**src/rtl/set3_pkg.sv**
```systemverilog
// -----------------------------------------------------------------------------
// set3_pkg
// Shared constants for the {2^(n+1)-1, 2^n, 2^n-1} residue number system:
// modulus values and binary operand width as functions of the channel base
// width n, plus the chunk counts used when folding a binary operand into the
// m3 and m1 channels. Used by the forward converter, residue adder and
// reverse converter.
// -----------------------------------------------------------------------------
package set3_pkg;

    localparam int N_DEFAULT = 11;

    // Number of chunks a binary operand is split into for each folded channel.
    localparam int M3_CHUNKS = 4;
    localparam int M1_CHUNKS = 3;

    // Binary operand width; the dynamic range m1*m2*m3 always fits below 2^W.
    function automatic int set3_w(input int n);
        return 3 * n + 1;
    endfunction

    function automatic longint set3_m1(input int n);
        return (longint'(1) << (n + 1)) - 1;
    endfunction

    function automatic longint set3_m2(input int n);
        return longint'(1) << n;
    endfunction

    function automatic longint set3_m3(input int n);
        return (longint'(1) << n) - 1;
    endfunction

endpackage

```
**src/rtl/set3_eac_fold.sv**
```systemverilog
// -----------------------------------------------------------------------------
// set3_eac_fold
// Adds a (k+1)-bit partial sum and a k-bit addend modulo 2^k-1 using
// end-around carry, and normalises the all-ones code to zero so the result is
// strictly below the modulus.
// Ports:
//   i_sum     in  k+1  partial sum including its carry bit
//   i_addend  in  k    second addend
//   o_res     out k    (i_sum + i_addend) mod (2^k - 1), normalised
// -----------------------------------------------------------------------------
module set3_eac_fold #(
    parameter int k = 4
) (
    input  logic [k:0]   i_sum,
    input  logic [k-1:0] i_addend,
    output logic [k-1:0] o_res
);

    logic [k+1:0] w_total;
    logic [k:0]   w_fold1;
    logic [k-1:0] w_fold2;

    // The raw total can carry two bits past k. The first fold brings it to at
    // most 2^k+2, so the second fold can never overflow k bits.
    assign w_total = {1'b0, i_sum} + {2'b00, i_addend};
    assign w_fold1 = {1'b0, w_total[k-1:0]} + {{(k-1){1'b0}}, w_total[k+1:k]};
    assign w_fold2 = w_fold1[k-1:0] + {{(k-1){1'b0}}, w_fold1[k]};

    // All ones is the second representation of zero in a 2^k-1 channel.
    assign o_res = (&w_fold2) ? '0 : w_fold2;

endmodule

```
**src/rtl/set3_fwd_conv.sv**
```systemverilog
// -----------------------------------------------------------------------------
// set3_fwd_conv
// Two-stage pipelined binary-to-residue converter for the moduli set
// {2^(n+1)-1, 2^n, 2^n-1}. Accepts one operand per cycle over valid/ready and
// stalls without loss under backpressure.
// Optional feature macro: SET3_FWD_CONV_SIGNED_EN -- treat in_x as two's
// complement; the m1/m3 residues are taken from |in_x| and negated (bitwise
// complement) when the operand is negative.
// Ports:
//   clk        in  1    rising-edge clock
//   rst        in  1    synchronous active-high reset
//   in_valid   in  1    operand present
//   in_ready   out 1    converter accepts operand this cycle
//   in_x       in  W    binary operand, W = 3n+1
//   out_valid  out 1    residue triple present
//   out_ready  in  1    consumer accepts triple this cycle
//   out1       out n+1  X mod (2^(n+1)-1)
//   out2       out n    X mod 2^n
//   out3       out n    X mod (2^n-1)
// -----------------------------------------------------------------------------
module set3_fwd_conv
    import set3_pkg::*;
#(
    parameter  int n = N_DEFAULT,
    localparam int W = set3_w(n)
) (
    input  logic         clk,
    input  logic         rst,
    input  logic         in_valid,
    output logic         in_ready,
    input  logic [W-1:0] in_x,
    output logic         out_valid,
    input  logic         out_ready,
    output logic [n:0]   out1,
    output logic [n-1:0] out2,
    output logic [n-1:0] out3
);

    // Width of the top chunk of each folded channel before zero extension.
    localparam int T3W = W - (M3_CHUNKS - 1) * n;
    localparam int T1W = W - (M1_CHUNKS - 1) * (n + 1);

    logic         r_s1_valid;
    logic [n:0]   r_s3a;
    logic [n:0]   r_s3b;
    logic [n+1:0] r_s1a;
    logic [n:0]   r_d2;
    logic [n-1:0] r_m2;
    logic         r_out_valid;
    logic [n:0]   r_out1;
    logic [n-1:0] r_out2;
    logic [n-1:0] r_out3;

    logic         w_s2_load;
    logic [W-1:0] w_mag;
    logic [n-1:0] w_c0, w_c1, w_c2, w_c3;
    logic [n:0]   w_d0, w_d1, w_d2;
    logic [n-1:0] w_s3b_f;
    logic [n-1:0] w_res3;
    logic [n:0]   w_res1;
    logic [n:0]   w_out1;
    logic [n-1:0] w_out3;

    // The output register loads when empty or draining; stage 1 loads
    // whenever the stage ahead can take its contents.
    assign w_s2_load = !r_out_valid | out_ready;
    assign in_ready  = !r_s1_valid | w_s2_load;

`ifdef SET3_FWD_CONV_SIGNED_EN
    logic w_sign;
    logic r_sign;

    assign w_sign = in_x[W-1];
    assign w_mag  = w_sign ? (~in_x + {{(W-1){1'b0}}, 1'b1}) : in_x;
`else
    assign w_mag  = in_x;
`endif

    // Chunking for the two folded channels.
    assign w_c0 = w_mag[n-1:0];
    assign w_c1 = w_mag[2*n-1:n];
    assign w_c2 = w_mag[3*n-1:2*n];
    assign w_c3 = {{(n-T3W){1'b0}}, w_mag[W-1 -: T3W]};
    assign w_d0 = w_mag[n:0];
    assign w_d1 = w_mag[2*n+1:n+1];
    assign w_d2 = {{(n+1-T1W){1'b0}}, w_mag[W-1 -: T1W]};

    // c2+c3 is at most 2^n because c3 is a single bit, so one fold of its
    // carry fits in n bits before the final end-around addition.
    assign w_s3b_f = r_s3b[n-1:0] + {{(n-1){1'b0}}, r_s3b[n]};

    set3_eac_fold #(.k(n)) u_fold3 (
        .i_sum    (r_s3a),
        .i_addend (w_s3b_f),
        .o_res    (w_res3)
    );

    set3_eac_fold #(.k(n+1)) u_fold1 (
        .i_sum    (r_s1a),
        .i_addend (r_d2),
        .o_res    (w_res1)
    );

`ifdef SET3_FWD_CONV_SIGNED_EN
    // Negation modulo 2^k-1 is a bitwise complement; a zero residue stays zero.
    assign w_out1 = (r_sign && (w_res1 != '0)) ? ~w_res1 : w_res1;
    assign w_out3 = (r_sign && (w_res3 != '0)) ? ~w_res3 : w_res3;

    // Sign travels alongside the stage-1 partial sums.
    always_ff @(posedge clk) begin
        if (rst) begin
            r_sign <= 1'b0;
        end else if (in_ready && in_valid) begin
            r_sign <= w_sign;
        end
    end
`else
    assign w_out1 = w_res1;
    assign w_out3 = w_res3;
`endif

    // Stage 1 holds pairwise chunk sums with their carries; stage 2 holds the
    // final folded residues. Data only moves when the valid bit moves with it.
    always_ff @(posedge clk) begin
        if (rst) begin
            r_s1_valid  <= 1'b0;
            r_s3a       <= '0;
            r_s3b       <= '0;
            r_s1a       <= '0;
            r_d2        <= '0;
            r_m2        <= '0;
            r_out_valid <= 1'b0;
            r_out1      <= '0;
            r_out2      <= '0;
            r_out3      <= '0;
        end else begin
            if (in_ready) begin
                r_s1_valid <= in_valid;
                if (in_valid) begin
                    r_s3a <= {1'b0, w_c0} + {1'b0, w_c1};
                    r_s3b <= {1'b0, w_c2} + {1'b0, w_c3};
                    r_s1a <= {1'b0, w_d0} + {1'b0, w_d1};
                    r_d2  <= w_d2;
                    r_m2  <= in_x[n-1:0];
                end
            end
            if (w_s2_load) begin
                r_out_valid <= r_s1_valid;
                if (r_s1_valid) begin
                    r_out1 <= w_out1;
                    r_out2 <= r_m2;
                    r_out3 <= w_out3;
                end
            end
        end
    end

    assign out_valid = r_out_valid;
    assign out1      = r_out1;
    assign out2      = r_out2;
    assign out3      = r_out3;

endmodule

```
**config.mk**
```make
export PLATFORM = asap7
export DESIGN_NAME = set3_fwd_conv
export DESIGN_NICKNAME = d
export VERILOG_FILES = /design/src/rtl/set3_pkg.sv /design/src/rtl/set3_eac_fold.sv /design/src/rtl/set3_fwd_conv.sv
export SDC_FILE = /design/constraint.sdc
export NUM_CORES = 1
export LEC_CHECK = 0
export BUFFER_PORTS_ARGS = -buffer_cell BUFx2_ASAP7_75t_R
export CORE_ASPECT_RATIO = 2
export CORE_MARGIN = 1
export CORE_UTILIZATION = 53
export CORNER = BC
export CTS_CLUSTER_SIZE = 12
export DETAILED_ROUTE_END_ITERATION = 7
export PLACE_DENSITY = 0.83
export SYNTH_ARGS = -nofsm -noshare
export SYNTH_HDL_FRONTEND = slang
export SYNTH_SLANG_ARGS = --single-unit
export TNS_END_PERCENT = 50
```
**constraint.sdc**
```tcl
# times in ps, capacitances in fF
create_clock -name clk -period 527 [get_ports clk]
set_input_delay 105.4 -clock clk [delete_from_list [all_inputs] [get_ports clk]]
set_output_delay 105.4 -clock clk [all_outputs]
set_load 1 [all_outputs]
```
======== Word level (Yosys, flattened, before mapping) ========
Cells that the tools add are included.
operators by class
  $add $sub $neg .......................... 10
  mux-type cells .......................... 2
  bitwise logic cells ..................... 2
  reductions and logical operators ........ 6
operators with widths
  operator                                   count
  11-bit by 1-bit adder with 11-bit output   2
  13-bit by 10-bit adder with 14-bit output  1
  12-bit by 11-bit adder with 13-bit output  1
  12-bit by 12-bit adder with 13-bit output  1
  12-bit by 2-bit adder with 13-bit output   1
  11-bit by 1-bit adder with 12-bit output   1
  11-bit by 11-bit adder with 12-bit output  1
  11-bit by 2-bit adder with 12-bit output   1
  12-bit by 1-bit adder with 12-bit output   1
  12-bit 2-to-1 mux                          1
  12-bit AND reduction                       1
  11-bit 2-to-1 mux                          1
  11-bit AND reduction                       1
  2-bit AND reduction                        2
  1-bit zero test                            2
  1-bit OR                                   2
word-level totals
  register bits after elaboration ......... 94
  input bits .............................. 38
  output and inout bits ................... 36
  logic and storage cells ................. 30

======== Logic depth before layout (Yosys ltp) ========
Gate-level depths: netlist of run 1.
  depth after elaboration ................. 6
  gate-level depth with buffers ........... 28
  mapped depth without buffers ............ 27

======== Hierarchy ========
A second synthesis of run 1 with hierarchy kept.
second synthesis, totals
  cells, all modules ...................... 855
  area, all modules ....................... 108.927 µm²
modules (own cells, without submodules)
  module                   instances  cells an instance  area an instance (µm²)  sequential area each (µm²)
  set3_fwd_conv            1          594                76.735                  27.410
  set3_eac_fold (u_fold1)  1          135                17.350                  0.000
  set3_eac_fold (u_fold3)  1          126                14.842                  0.000

======== Worst setup path before layout of run 1 ========
No wires, ideal clock.
  path kind ............................... reg-to-reg
  start ................................... reg r_d2[0]
  end ..................................... reg r_out1[11], in the netlist out1[11]
  library setup time ...................... 12.5 ps
  data arrival time ....................... 577.6 ps
  required time ........................... 514.5 ps
  setup slack ............................. -63.1 ps
  cell stages (with the launch flop) ...... 29
  path buffers ............................ 1
  clock period less this slack ............ 590.1 ps
  path through ............................ DFFHQNx1 > NOR2x1 > FAx1 > INVx1 > FAx1 > INVx1 > FAx1 > MAJx2 > OA221x2 > OAI22x1 > MAJx2 > NAND2x1 > OA21x2 > OR3x1 > XOR2x2 > AND2x2 > FAx1 > OR3x1 > OR3x1 > OR3x1 > NOR2x1 > NAND2x1 > XOR2x2 > AOI21x1 > OAI21x1 > AND5x1 > AO21x1 > BUFx2 > OAI22x1
between the ends
  cells in the longest elaborated chain, start to end .. 5
RTL lines
  element                                      RTL line              RTL
  start, declared                              set3_fwd_conv.sv:47   logic [n:0] r_d2;
  start signal, assigned                       set3_fwd_conv.sv:143  r_d2 <= w_d2;
  13-bit by 10-bit adder with 14-bit output *  set3_eac_fold.sv:25   assign w_total = {1'b0, i_sum} + {2'b00, i_addend};
  12-bit by 2-bit adder with 13-bit output *   set3_eac_fold.sv:26   assign w_fold1 = {1'b0, w_total[k-1:0]} + {{(k-1){1'b0}}, w_total[k+1:k]};
  12-bit by 1-bit adder with 12-bit output *   set3_eac_fold.sv:27   assign w_fold2 = w_fold1[k-1:0] + {{(k-1){1'b0}}, w_fold1[k]};
  12-bit AND reduction                         set3_eac_fold.sv:30   assign o_res = (&w_fold2) ? '0 : w_fold2;
  12-bit 2-to-1 mux *                          set3_eac_fold.sv:30
  end signal, assigned                         set3_fwd_conv.sv:150  r_out1 <= w_out1;
  end, declared                                set3_fwd_conv.sv:50   logic [n:0] r_out1;
Every way passes the cells marked *; elsewhere a longest branch is shown, timed or not.
A chain may end at the register's enable or synchronous reset.

======== Final worst setup path of run 1 ========
  start ................................... reg r_d2[0]
  end ..................................... reg r_out1[1], in the netlist out1[1]
The elaborated chain is that of the path after synthesis.

==> summary.md, run 1 <==
| Metric | Value |
|---|---|
| Post-synthesis sequential area ratio | `28.5%` |
| Worst EP arrival | `583 ps` |
| Hold Fails Final Rpt | `0` |
| Register area | `27.4 um^2` |
| Setup ws final | `-9.31 ps` |
| Num Clock Sinks | `94` |
| Commonest cells after routing, fill and taps aside | `94 x DFFHQNx1, 79 x NAND2x1, 77 x INVx1` |
| Clk Latency, worst-skew pair | `50 ps` |
| GRT Overall Usage | `8.70%` |
| CTS Buffer Depth | `2` |
| Layout fillers | `923` |
| Placement Rows | `70` |
| Root buffer cell | `BUFx4` |
| Crit path from | `r_d2[0]$_SDFFE_PP0P_` |
| Fmax | `1.86 GHz` |
| Top post-synthesis cells by area | `DFFHQNx1 28%, XNOR2x2 11%, OA211x2 9.2%` |
| M2 Resource Use GR | `18.1%` |
| Drt total wl | `1.71 mm` |
| Async set-or-reset flop fraction in the synthesized netlist | `0%` |
| Die ar. | `243 um^2` |
| TritonCTS buffer count | `9` |
| Setup Skew | `4.49 ps` |
| CTS H-tree depth | `3` |
| Endpoint class of the critical path | `flip-flop` |
| Dpl cell area | `104 um^2` |
| Critical path's slowest cell | `DFFHQNx1` |
| Remaining DRCs | `0` |
| Commonest non-fill, non-tap cell in the layout | `DFFHQNx1` |
| Worst-margin pin slew | `162 ps` |
| I/O pin cnt | `74` |
| Xor/xnor share of the synthesized area | `15.4%` |
| Crit path required time | `574 ps` |
| Mean number of vias per cell | `6.92` |
| DP Wirelength | `1.36 mm` |
| Area growth from synthesis to layout | `11.4%` |
| Share of cells above drive strength 1 | `49.6%` |
| Multi-input logic area | `62.0 um^2` |
| # setup viols final | `10` |
| GRT busiest layer | `M3` |
| Layout net count | `849` |
| Unique masters post-synth | `46` |
| Simple-gate share of the synthesized area | `18.0%` |
| Die X-Extent | `11.5 um` |
| Antenna cells | `0` |
| Post-synthesis compound-gate area fraction | `22.1%` |
| Die height | `21.1 um` |
| Peak VDD IR | `0.00276 V` |
| Largest net degree at the start of global routing | `70` |
| Mapped Cells | `732` |
| Yosys top cell area share | `28.5%` |
| Adder-cell share of the synthesized area | `8.50%` |
| Fin crit share | `102%` |
| Hold Buf Count CTS | `0` |
| CTS tree | `done` |
| Main synth FF type | `DFFHQNx1` |
| RSZ-0062 raised after global routing | `yes` |
| Combinational family with the most area after synthesis | `compound AO/OA/AOI/OAI gates` |
| Syn. warnings | `1` |
| M3 Use GR | `19.2%` |
| Yosys top cell by area | `DFFHQNx1` |
| Tmin final | `536 ps` |
| Post-Syn Area | `96.2 um^2` |
| CP Max Fanout | `7` |
| Wire per inst | `1.82 um` |
| Most frequent CP cell | `FAx1` |
| Gpl congestion | `0.541` |
| Reg2reg start | `r_d2[0]$_SDFFE_PP0P_` |
| Power Density | `7540 nW/um^2` |
| Drt pass-1 iters | `4` |
| Min-Delay Startpoint | `out1[7]$_SDFFE_PP0P_` |
| Synthesized area per cell | `0.131 um^2` |
| Vias | `6507` |
| Initial core utilization | `53.9%` |
| Critical Path Start Type | `flip-flop` |
| Worst Hold Class | `flip-flop to flip-flop` |
| Pre-CTS WS | `-14.2 ps` |
| Status | `complete, but fails checks` |
| Leakage | `72.9 nW` |
| Antenna Nets Post-Route | `0` |
| First-pass GRT wire length | `2.80 mm` |
| Flops & latches, synth | `94` |
| Core ar. | `179 um^2` |
| M4 usage | `2.29%` |
| Vias in the first global route | `6127` |
| DR iter-0 viols | `166` |
| Buffers on Ports | `73` |
| Post-Route Utilization | `60.0%` |
| Syn_nets | `785` |
| Largest stage delay, worst path | `42 ps` |
| Total gr overflow | `0` |
| CP Class | `flip-flop to flip-flop` |
| CTS clk-pin slew, worst paths | `21 ps` |
| WHS | `35.6 ps` |
| Max-cap violation count | `0` |
| Design area | `107 um^2` |
| Slew HR | `49.2%` |
| Final Slew Violations | `0` |
| TNS Setup | `-61.0 ps` |
| Failing checks | `negative setup slack` |
-- state kept, by name, summed over array words and instances (netlist names) --
signal	count
r_s1_valid	1
out1	12
out2	11
out3	11
r_m2	11
r_s3b	12
r_d2	10
r_s1a	13
out_valid	1
r_s3a	12
-- layer usage --
metal,wire [um],share of wire (%),vias to the layer above
M7,0,0,-
M2,603,35,3591
M4,138,8.1,29
M6,0,0,0
M5,45,2.6,0
M1,-,-,2585
M3,921,54,302
-- kinds of logic after synthesis --
logic type,count (synthesis)
AOI/OAI and AO/OA,177
xor gates and xnor gates,92
adders and majority gates,54
buffers and inverters,125
DFF,94
and+or+nand+nor,190
-- worst paths after layout --
kind,end,slack [ps],cells past startpoint
worst max-delay path,out1[1]$_SDFFE_PP0P_,-9,28
worst min-delay path,out1[7]$_SDFFE_PP0P_,36,1
worst max register to register,out1[1]$_SDFFE_PP0P_,-9,28
worst min register to register,out1[7]$_SDFFE_PP0P_,36,1
-- worst max-delay path: cells and delay by family (launching register included) --
family          cells  cell delay (ps)
flops               1               42
simple gates       10              191
fa+ha+maj           6              109
compound gates      7               96
xor+xnor            2               53
buf+inv             3               41
-- what timing repair did --
action	CTS	global route
pin swaps	15	1
gates resized for setup	1	0
setup endpoints to repair	10	12
setup buffers	4	3
-- synth_stat cells (2+ instances only) --
library cell and count:
NAND2x1 81, OA211x2 76, XNOR2x2 64, OAI21x1 14
OA21x2 15, NOR3x1 3, XOR2x2 26, OA33x2 2
AND2x2 29, AO221x1 2, NOR2x1 13, BUFx6f 2
AND3x1 14, OA222x2 2, OR3x1 22, MAJx2 39
AO21x1 28, AND4x1 3, OAI22x1 8, AOI211x1 4
OR4x1 7, BUFx2 42, XNOR2x1 2, OA31x2 3
AO22x1 3, OR2x2 11, FAx1 15, OR5x1 2
INVx1 78, AOI21x1 9, AO32x1 4, AO31x2 2
DFFHQNx1 94
-- area by class of cell --
type / instances / share of cell area [%]
Multi-Input combinational cell: 513 / 57.8
Sequential cell: 94 / 25.6
Timing Repair Buffer: 99 / 7.25
Tap cell: 140 / 3.81
Inverter: 79 / 3.25
Clock buffer: 15 / 2.29
-- power by group --
group	total [W]	switching, W	internal [W]
clock network	0.000215	0.0000912	0.000123
logic	0.000276	0.000127	0.000150
registers	0.000317	0.0000221	0.000295
-- through the flow --
stage	instances	power, W
after global routing	940	0.000829
after detailed placement	918	0.000602
after global placement	918	0.000599
final	940	0.000808
after CTS	937	0.000809
after floorplan	732	0.000562
Power figures use the tool's default switching activity.
==> run 2, diff against run 1 <==
RECOVER_POWER = 100   (was default)
==> run 2 against run 1 <==
Cell area is 0.33% lower; clock skew is 0.087 ps higher; maximum frequency is essentially flat; wire length shrank 0.23%; setup slack improved by 0.25 ps; critical path depth is the same; critical endpoint unchanged; sequential power about the same; sequential cell count stayed put; the flow still finishes with violations (negative setup slack); register-to-register slack about the same; core utilization fell by 0.20 points.
==> summary.md, run 2 (same netlist as run 1, synthesis figures left out) <==
| Metric | Value |
|---|---|
| Largest stage delay, worst path | `42 ps (about the same)` |
| DP Wirelength | `1.36 mm (unchanged)` |
| Placed Cells | `918 (unchanged)` |
| Most frequent CP cell | `FAx1 (unchanged)` |
| Final Slew Violations | `0 (unchanged)` |
| Die height | `21.1 um (unchanged)` |
| Wire per inst | `1.81 um (was 1.82 um)` |
| CTS clk-pin slew, worst paths | `21 ps (about the same)` |
| Commonest cells after routing, fill and taps aside | `94 x DFFHQNx1, 80 x NAND2x1, 79 x BUFx2 (was 94 x DFFHQNx1, 79 x NAND2x1, 77 x INVx1)` |
| Hold Buf Count CTS | `0 (unchanged)` |
| Core ar. | `179 um^2 (unchanged)` |
| Fmax | `1.87 GHz (was 1.86 GHz)` |
| Critical path's slowest cell | `DFFHQNx1 (unchanged)` |
| Worst-margin pin slew | `270 ps (was 162 ps)` |
| First-pass GRT wire length | `2.80 mm (unchanged)` |
| Slew HR | `15.5% (was 49.2%)` |
| Max-cap violation count | `0 (unchanged)` |
| Setup Skew | `4.58 ps (was 4.49 ps)` |
| TritonCTS buffer count | `9 (unchanged)` |
| Largest Register | `r_s1a (unchanged)` |
| I/O pin cnt | `74 (unchanged)` |
| Area growth from synthesis to layout | `11.0% (was 11.4%)` |
| Mean number of vias per cell | `6.88 (was 6.92)` |
| RSZ-0062 raised after global routing | `yes (unchanged)` |
| GRT Overall Usage | `8.70% (unchanged)` |
| Root buffer cell | `BUFx4 (unchanged)` |
| Share of cells above drive strength 1 | `49.3% (was 49.6%)` |
| M2 WL | `606 um (was 603 um)` |
| Total gr overflow | `0 (unchanged)` |
| Endpoint class of the critical path | `flip-flop (unchanged)` |
| M3 wire len | `920 um (was 921 um)` |
| TNS Setup | `-58.4 ps (was -61.0 ps)` |
| Initial core utilization | `53.9% (unchanged)` |
| Largest net degree at the start of global routing | `70 (unchanged)` |
| Antenna Nets Post-Route | `0 (unchanged)` |
| Die X-Extent | `11.5 um (unchanged)` |
| Fin crit share | `102% (about the same)` |
| Antenna cells | `0 (unchanged)` |
| Hold Fails Final Rpt | `0 (unchanged)` |
| CTS H-tree depth | `3 (unchanged)` |
| Layout fillers | `928 (was 923)` |
| CTS tree | `done (unchanged)` |
| Drt pass-1 iters | `4 (unchanged)` |
| Layout net count | `849 (unchanged)` |
| Tmin final | `536 ps (about the same)` |
| Leakage | `72.5 nW (was 72.9 nW)` |
| Vias | `6467 (was 6507)` |
| Critical Path Start Type | `flip-flop (unchanged)` |
| Die ar. | `243 um^2 (unchanged)` |
| Peak VDD IR | `0.00276 V (about the same)` |
| Power Density | `7560 nW/um^2 (was 7540 nW/um^2)` |
| Placement Rows | `70 (unchanged)` |
| Clk Latency, worst-skew pair | `50 ps (about the same)` |
| Setup ws final | `-9.06 ps (was -9.31 ps)` |
| CP Max Fanout | `7 (unchanged)` |
| Gpl congestion | `0.541 (unchanged)` |
| Status | `complete, but fails checks (unchanged)` |
| Num Clock Sinks | `94 (unchanged)` |
| DR iter-0 viols | `141 (was 166)` |
| Vias in the first global route | `6127 (unchanged)` |
| Pre-CTS WS | `-14.2 ps (unchanged)` |
| M4 wire length | `133 um (was 138 um)` |
| Commonest non-fill, non-tap cell in the layout | `DFFHQNx1 (unchanged)` |
| Max FFs per register | `13 (unchanged)` |
| Worst EP arrival | `583 ps (about the same)` |
| Non-Filler Instances | `940 (unchanged)` |
| Total power | `0.000808 W (about the same)` |
| Worst Hold Class | `flip-flop to flip-flop (unchanged)` |
| # setup viols final | `8 (was 10)` |
| Failing checks | `negative setup slack (unchanged)` |
| Drt total wl | `1.71 mm (about the same)` |
| Crit path required time | `574 ps (about the same)` |
| CP Class | `flip-flop to flip-flop (unchanged)` |
| CTS Buffer Depth | `2 (unchanged)` |
| Remaining DRCs | `0 (unchanged)` |
| Buffers on Ports | `73 (unchanged)` |
## run 2: cell count changes in the layout (fill, tap and decap cells not counted)
cell / delta
AO22x2: -1
BUFx2: +3
AND3x4: -1
BUFx6f: -2
NAND2x1: +1
NAND2x2: -1
AND3x1: +1
AO22x1: +1
BUFx3: -1
## run 2: routing by layer
metal | GRT usage (%) | up-vias
M3 | 19.2 | 288
M1 | - | 2585
M6 | 0 | 0
M5 | 2.38 | 2
M7 | 0 | -
M4 | 2.29 | 30
M2 | 18.1 | 3562
## run 2: what timing repair did
item / in CTS / in global routing
resized for setup: 1 / 0
endpoints found under the hold margin: 0 / 0
pin swaps: 15 / 1
setup buffers: 4 / 3
endpoints found under the setup margin: 10 / 12
## run 2: worst paths after layout
check	startpoint	to	slack [ps]	depth (start not counted)
setup / recovery	r_d2[0]$_SDFFE_PP0P_	out1[1]$_SDFFE_PP0P_	-9	28
hold reg to reg	out1[7]$_SDFFE_PP0P_	out1[7]$_SDFFE_PP0P_	36	1
setup reg to reg	r_d2[0]$_SDFFE_PP0P_	out1[1]$_SDFFE_PP0P_	-9	28
hold / removal	out1[7]$_SDFFE_PP0P_	out1[7]$_SDFFE_PP0P_	36	1
## run 2: final cells by class
| cell class | instances | area [um^2] | share of cell area, % |
|---|---|---|---|
| multi-input cells | 513 | 61.8 | 57.8 |
| flip-flops and latches | 94 | 27.4 | 25.7 |
| clock buffers | 15 | 2.45 | 2.29 |
| inverters | 79 | 3.48 | 3.26 |
| well taps | 140 | 4.08 | 3.82 |
| repair buffers | 99 | 7.61 | 7.12 |
## run 2: metrics by stage
| step | util (%) | hold slack, ps | area, um^2 |
|---|---|---|---|
| 2_1_floorplan | - | 34.3 | 96.6 |
| 3_3_place_gp | 58.3 | 35.2 | 104 |
| 3_5_place_dp | 58.3 | 35.4 | 104 |
| 4_1_cts | 59.9 | 35.5 | 107 |
| 5_1_grt | 59.8 | 36.4 | 107 |
| 6_report | 59.8 | 35.6 | 107 |
## run 2: power by group
group	total, W	switching, W	leakage [nW]	internal [W]
Sequential	0.000317	0.0000221	15.2	0.000295
Combinational	0.000276	0.000126	55.2	0.000150
Clock	0.000215	0.0000914	2.19	0.000123
## run 2: critical path: cells and delay by family (launching register included)
| family | cells | cell delay (ps) |
|---|---|---|
| flops | 1 | 42 |
| compound gates | 7 | 96 |
| fa+ha+maj | 6 | 108 |
| buf+inv | 3 | 41 |
| simple gates | 10 | 191 |
| xor+xnor | 2 | 53 |
==> run 3, diff against run 2 <==
CAP_MARGIN = 20   (was default)
SYNTH_HIERARCHICAL = 1   (was default)
SYNTH_MINIMUM_KEEP_SIZE = 0   (was default)
==> run 3 against run 2 <==
The run now ends clean; hold slack improved by 11 ps; combinational power grew 25%; sequential power fell by 3%; sequential share of layout area is 2.3 points lower.
==> summary.md, run 3 <==
| Metric | Value |
|---|---|
| Cell Chain, Critical Path | `OR4x1 > OR4x1 > OR3x1 > OR2x2 > NOR2x1 > XNOR2x2 > XOR2x2 > AND2x2 > AND3x1 > AO21x1 > XOR2x2 > NAND2x1 > FAx1 > XOR2x2 > AND3x1 > AND5x1 > NAND2x1 > OR4x2 > AND2x2 > OR3x1 > OA211x2` |
| Drt total wl | `2.08 mm (was 1.71 mm)` |
| M2 WL | `679 um (was 606 um)` |
| RSZ-0062 raised after global routing | `no (was yes)` |
| Antenna cells | `0 (unchanged)` |
| Area growth from synthesis to layout | `7.74% (was 11.0%)` |
| Share of cells above drive strength 1 | `51.3% (was 49.3%)` |
| DP Wirelength | `1.72 mm (was 1.36 mm)` |
| Layout fillers | `1047 (was 928)` |
| Mean number of vias per cell | `7.07 (was 6.88)` |
| Vias in the first global route | `6865 (was 6127)` |
| Reg2reg start | `r_s3b[11]$_SDFFE_PP0P_ (was r_d2[0]$_SDFFE_PP0P_)` |
| DR iter-0 viols | `159 (was 141)` |
| Most frequent CP cell | `XOR2x2 (was FAx1)` |
| Placed Cells | `1042 (was 918)` |
| Buffers on Ports | `73 (unchanged)` |
| Initial core utilization | `54.0% (was 53.9%)` |
| TritonCTS buffer count | `9 (unchanged)` |
| Remaining DRCs | `0 (unchanged)` |
| Wire per inst | `1.97 um (was 1.81 um)` |
| Gpl congestion | `0.582 (was 0.541)` |
| CTS clk-pin slew, worst paths | `22 ps (was 21 ps)` |
| Hold Crit Endpoint | `r_s1a[9]$_SDFFE_PP0P_ (was out1[7]$_SDFFE_PP0P_)` |
| Worst-margin pin slew | `194 ps (was 270 ps)` |
| CTS H-tree depth | `3 (unchanged)` |
| Main synth FF type | `DFFHQNx1 (unchanged)` |
| Async set-or-reset flop fraction in the synthesized netlist | `0% (unchanged)` |
| Syn. warnings | `34 (was 1)` |
| Largest stage delay, worst path | `45 ps (was 42 ps)` |
| Top post-synthesis cells by area | `DFFHQNx1 25%, XOR2x2 11%, OA211x2 10% (was DFFHQNx1 28%, XNOR2x2 11%, OA211x2 9.2%)` |
| Setup Skew | `4.40 ps (was 4.58 ps)` |
| Fin crit share | `97.6% (was 102%)` |
| Max FFs per register | `13 (unchanged)` |
| Status | `completed (was complete, but fails checks)` |
| Reg-to-reg critical path endpoint | `out3[1]$_SDFFE_PP0P_ (was out1[1]$_SDFFE_PP0P_)` |
| Drt pass-1 iters | `4 (unchanged)` |
| Crit path from | `r_s3b[11]$_SDFFE_PP0P_ (was r_d2[0]$_SDFFE_PP0P_)` |
| I/O pin cnt | `74 (unchanged)` |
| Antenna Nets Post-Route | `0 (unchanged)` |
| Yosys top cell area share | `25.2% (was 28.5%)` |
| Die height | `22.3 um (was 21.1 um)` |
| Reg2Reg Setup Slack | `12 ps (was -9 ps)` |
| Crit path required time | `575 ps (was 574 ps)` |
| Worst EP arrival | `563 ps (was 583 ps)` |
| Synthesized area per cell | `0.127 um^2 (was 0.131 um^2)` |
| Count leader, synth | `OA211x2 (was DFFHQNx1)` |
| Non-Filler Instances | `1058 (was 940)` |
| Post-synthesis sequential area ratio | `25.2% (was 28.5%)` |
| Total gr overflow | `0 (unchanged)` |
| Total power | `0.000829 W (was 0.000808 W)` |
| M4 wire length | `141 um (was 133 um)` |
| Num Clock Sinks | `94 (unchanged)` |
| CTS tree | `done (unchanged)` |
| Commonest cells after routing, fill and taps aside | `96 x OA211x2, 93 x DFFHQNx1, 91 x INVx1 (was 94 x DFFHQNx1, 80 x NAND2x1, 79 x BUFx2)` |
| Max-cap violation count | `0 (unchanged)` |
| CP Max Fanout | `10 (was 7)` |
| Endpoint class of the critical path | `flip-flop (unchanged)` |
| Placement Rows | `74 (was 70)` |
| Min-Delay Startpoint | `r_s1a[9]$_SDFFE_PP0P_ (was out1[7]$_SDFFE_PP0P_)` |
| Hold Crit Depth | `2 (was 1)` |
| GRT Overall Usage | `9.28% (was 8.70%)` |
| Unique masters post-synth | `45 (was 46)` |
| Clk Latency, worst-skew pair | `51 ps (was 50 ps)` |
| CTS Buffer Depth | `2 (unchanged)` |
| Largest net degree at the start of global routing | `69 (was 70)` |
| Flops & latches, synth | `94 (unchanged)` |
| Peak VDD IR | `0.00342 V (was 0.00276 V)` |
| Critical Path Start Type | `flip-flop (unchanged)` |
| Slew HR | `39.3% (was 15.5%)` |
| Commonest non-fill, non-tap cell in the layout | `OA211x2 (was DFFHQNx1)` |
| Root buffer cell | `BUFx4 (unchanged)` |
| Power Density | `7060 nW/um^2 (was 7560 nW/um^2)` |
| # setup viols final | `0 (was 8)` |
| First-pass GRT wire length | `3.31 mm (was 2.80 mm)` |
| Vias | `7478 (was 6467)` |
| Mapped Cells | `855 (was 732)` |
| Tmin final | `515 ps (was 536 ps)` |
| Reg2Reg Depth | `21 (was 28)` |
| Yosys top cell by area | `DFFHQNx1 (unchanged)` |
| Die ar. | `270 um^2 (was 243 um^2)` |
| Worst Hold Class | `flip-flop to flip-flop (unchanged)` |
| Fmax | `1.94 GHz (was 1.87 GHz)` |
| Die X-Extent | `12.1 um (was 11.5 um)` |
| M3 wire len | `1.22 mm (was 920 um)` |
| Critical path's slowest cell | `DFFHQNx2 (was DFFHQNx1)` |
| Final Slew Violations | `0 (unchanged)` |
| Post-Syn Area | `109 um^2 (was 96.2 um^2)` |
| Core ar. | `202 um^2 (was 179 um^2)` |
| Synth top cells by count | `96 x OA211x2, 94 x DFFHQNx1, 91 x INVx1 (was 94 x DFFHQNx1, 81 x NAND2x1, 78 x INVx1)` |
| CP Class | `flip-flop to flip-flop (unchanged)` |
| Layout net count | `948 (was 849)` |
| Hold Fails Final Rpt | `0 (unchanged)` |
| Largest Register | `r_s1a (unchanged)` |
| Leakage | `81.1 nW (was 72.5 nW)` |
[run 3: cell types whose count changed after synthesis, sizes merged, moves of 7 or more]
cell and delta:
XOR2 +54, AO21 +33, NAND2 -28, XNOR2 -27, AND2 +24, OA211 +20
INV +12, OR3 +12, AND3 +10, FA -10, OAI21 -10, OAI22 -8
BUF +7
[run 3: worst max path at each step]
stage                                       to  slack [ps]  cells after the start
after floorplan           out3[0]$_SDFFE_PP0P_          -7                     22
after global placement    out3[0]$_SDFFE_PP0P_           9                     21
after detailed placement  out3[5]$_SDFFE_PP0P_           3                     21
after CTS                 out3[5]$_SDFFE_PP0P_           6                     21
after global routing      out3[6]$_SDFFE_PP0P_         0.9                     21
final                     out3[1]$_SDFFE_PP0P_          12                     21
[run 3: cells by family (layout without fill, tap and decap cells)]
group                    Yosys count  count (layout)  share of synthesized area [%]
other                              1               6                         0.0402
XOR/XNOR                         119             119                           17.6
AO/OA/AOI/OAI                    227             227                           24.0
adder cells (fa/ha/maj)           41              41                           5.27
AND/OR/NAND/NOR                  229             229                           20.3
buffers and inverters            144             194                           7.66
flip-flops                        94              94                           25.2
[run 3: worst max-delay path: cells and delay by family, from the launching register on]
family          cells  cell delay, ps
flops               1              45
fa+ha+maj           1              22
compound gates      2              40
simple gates       14             283
xor+xnor            4             119
[run 3: cell type report]
class                      instances  area, um^2  share of cell area, %
multi-input combinational        616        73.0                   62.2
clock inverter                     3       0.306                  0.261
sequential                        94        27.4                   23.4
tap                              148        4.32                   3.68
tie                                6       0.262                  0.224
timing repair buffer              87        6.47                   5.52
inverter                          91        3.98                   3.39
clock buffer                      13        1.62                   1.38
[run 3: through the flow]
| stage | setup TNS [ps] | hold WS [ps] | setup WS (ps) | instance area, um^2 | utilization, % |
|---|---|---|---|---|---|
| 6_report | 0 | 46.1 | 12.4 | 117 | 58.2 |
| 5_1_grt | 0 | 47.7 | 0.932 | 117 | 58.2 |
| 4_1_cts | 0 | 46.2 | 6.13 | 118 | 58.3 |
| 3_5_place_dp | 0 | 45.8 | 3.17 | 116 | 57.4 |
| 3_3_place_gp | 0 | 45.5 | 8.69 | 116 | 57.4 |
| 2_1_floorplan | -58.0 | 43.9 | -7.20 | 109 | - |
[run 3: metal layers]
metal	vias up	part of all wire [%]	track usage (%)
M7	-	0	0
M2	4103	33	16.9
M4	24	6.8	2.15
M6	0	0	0
M3	338	59	22.8
M1	3013	-	-
M5	0	1.8	2.24
[run 3: repair_timing]
action	in CTS	in global routing
setup buffers	0	0
hold buffers	0	0
setup endpoints to repair	0	10
gates resized for setup	0	1
[run 3: power breakdown]
| part | leakage, nW | switching, W | internal, W |
|---|---|---|---|
| clock | 1.56 | 0.0000960 | 0.0000801 |
| sequential | 15.2 | 0.0000115 | 0.000295 |
| combinational | 64.4 | 0.000157 | 0.000189 |
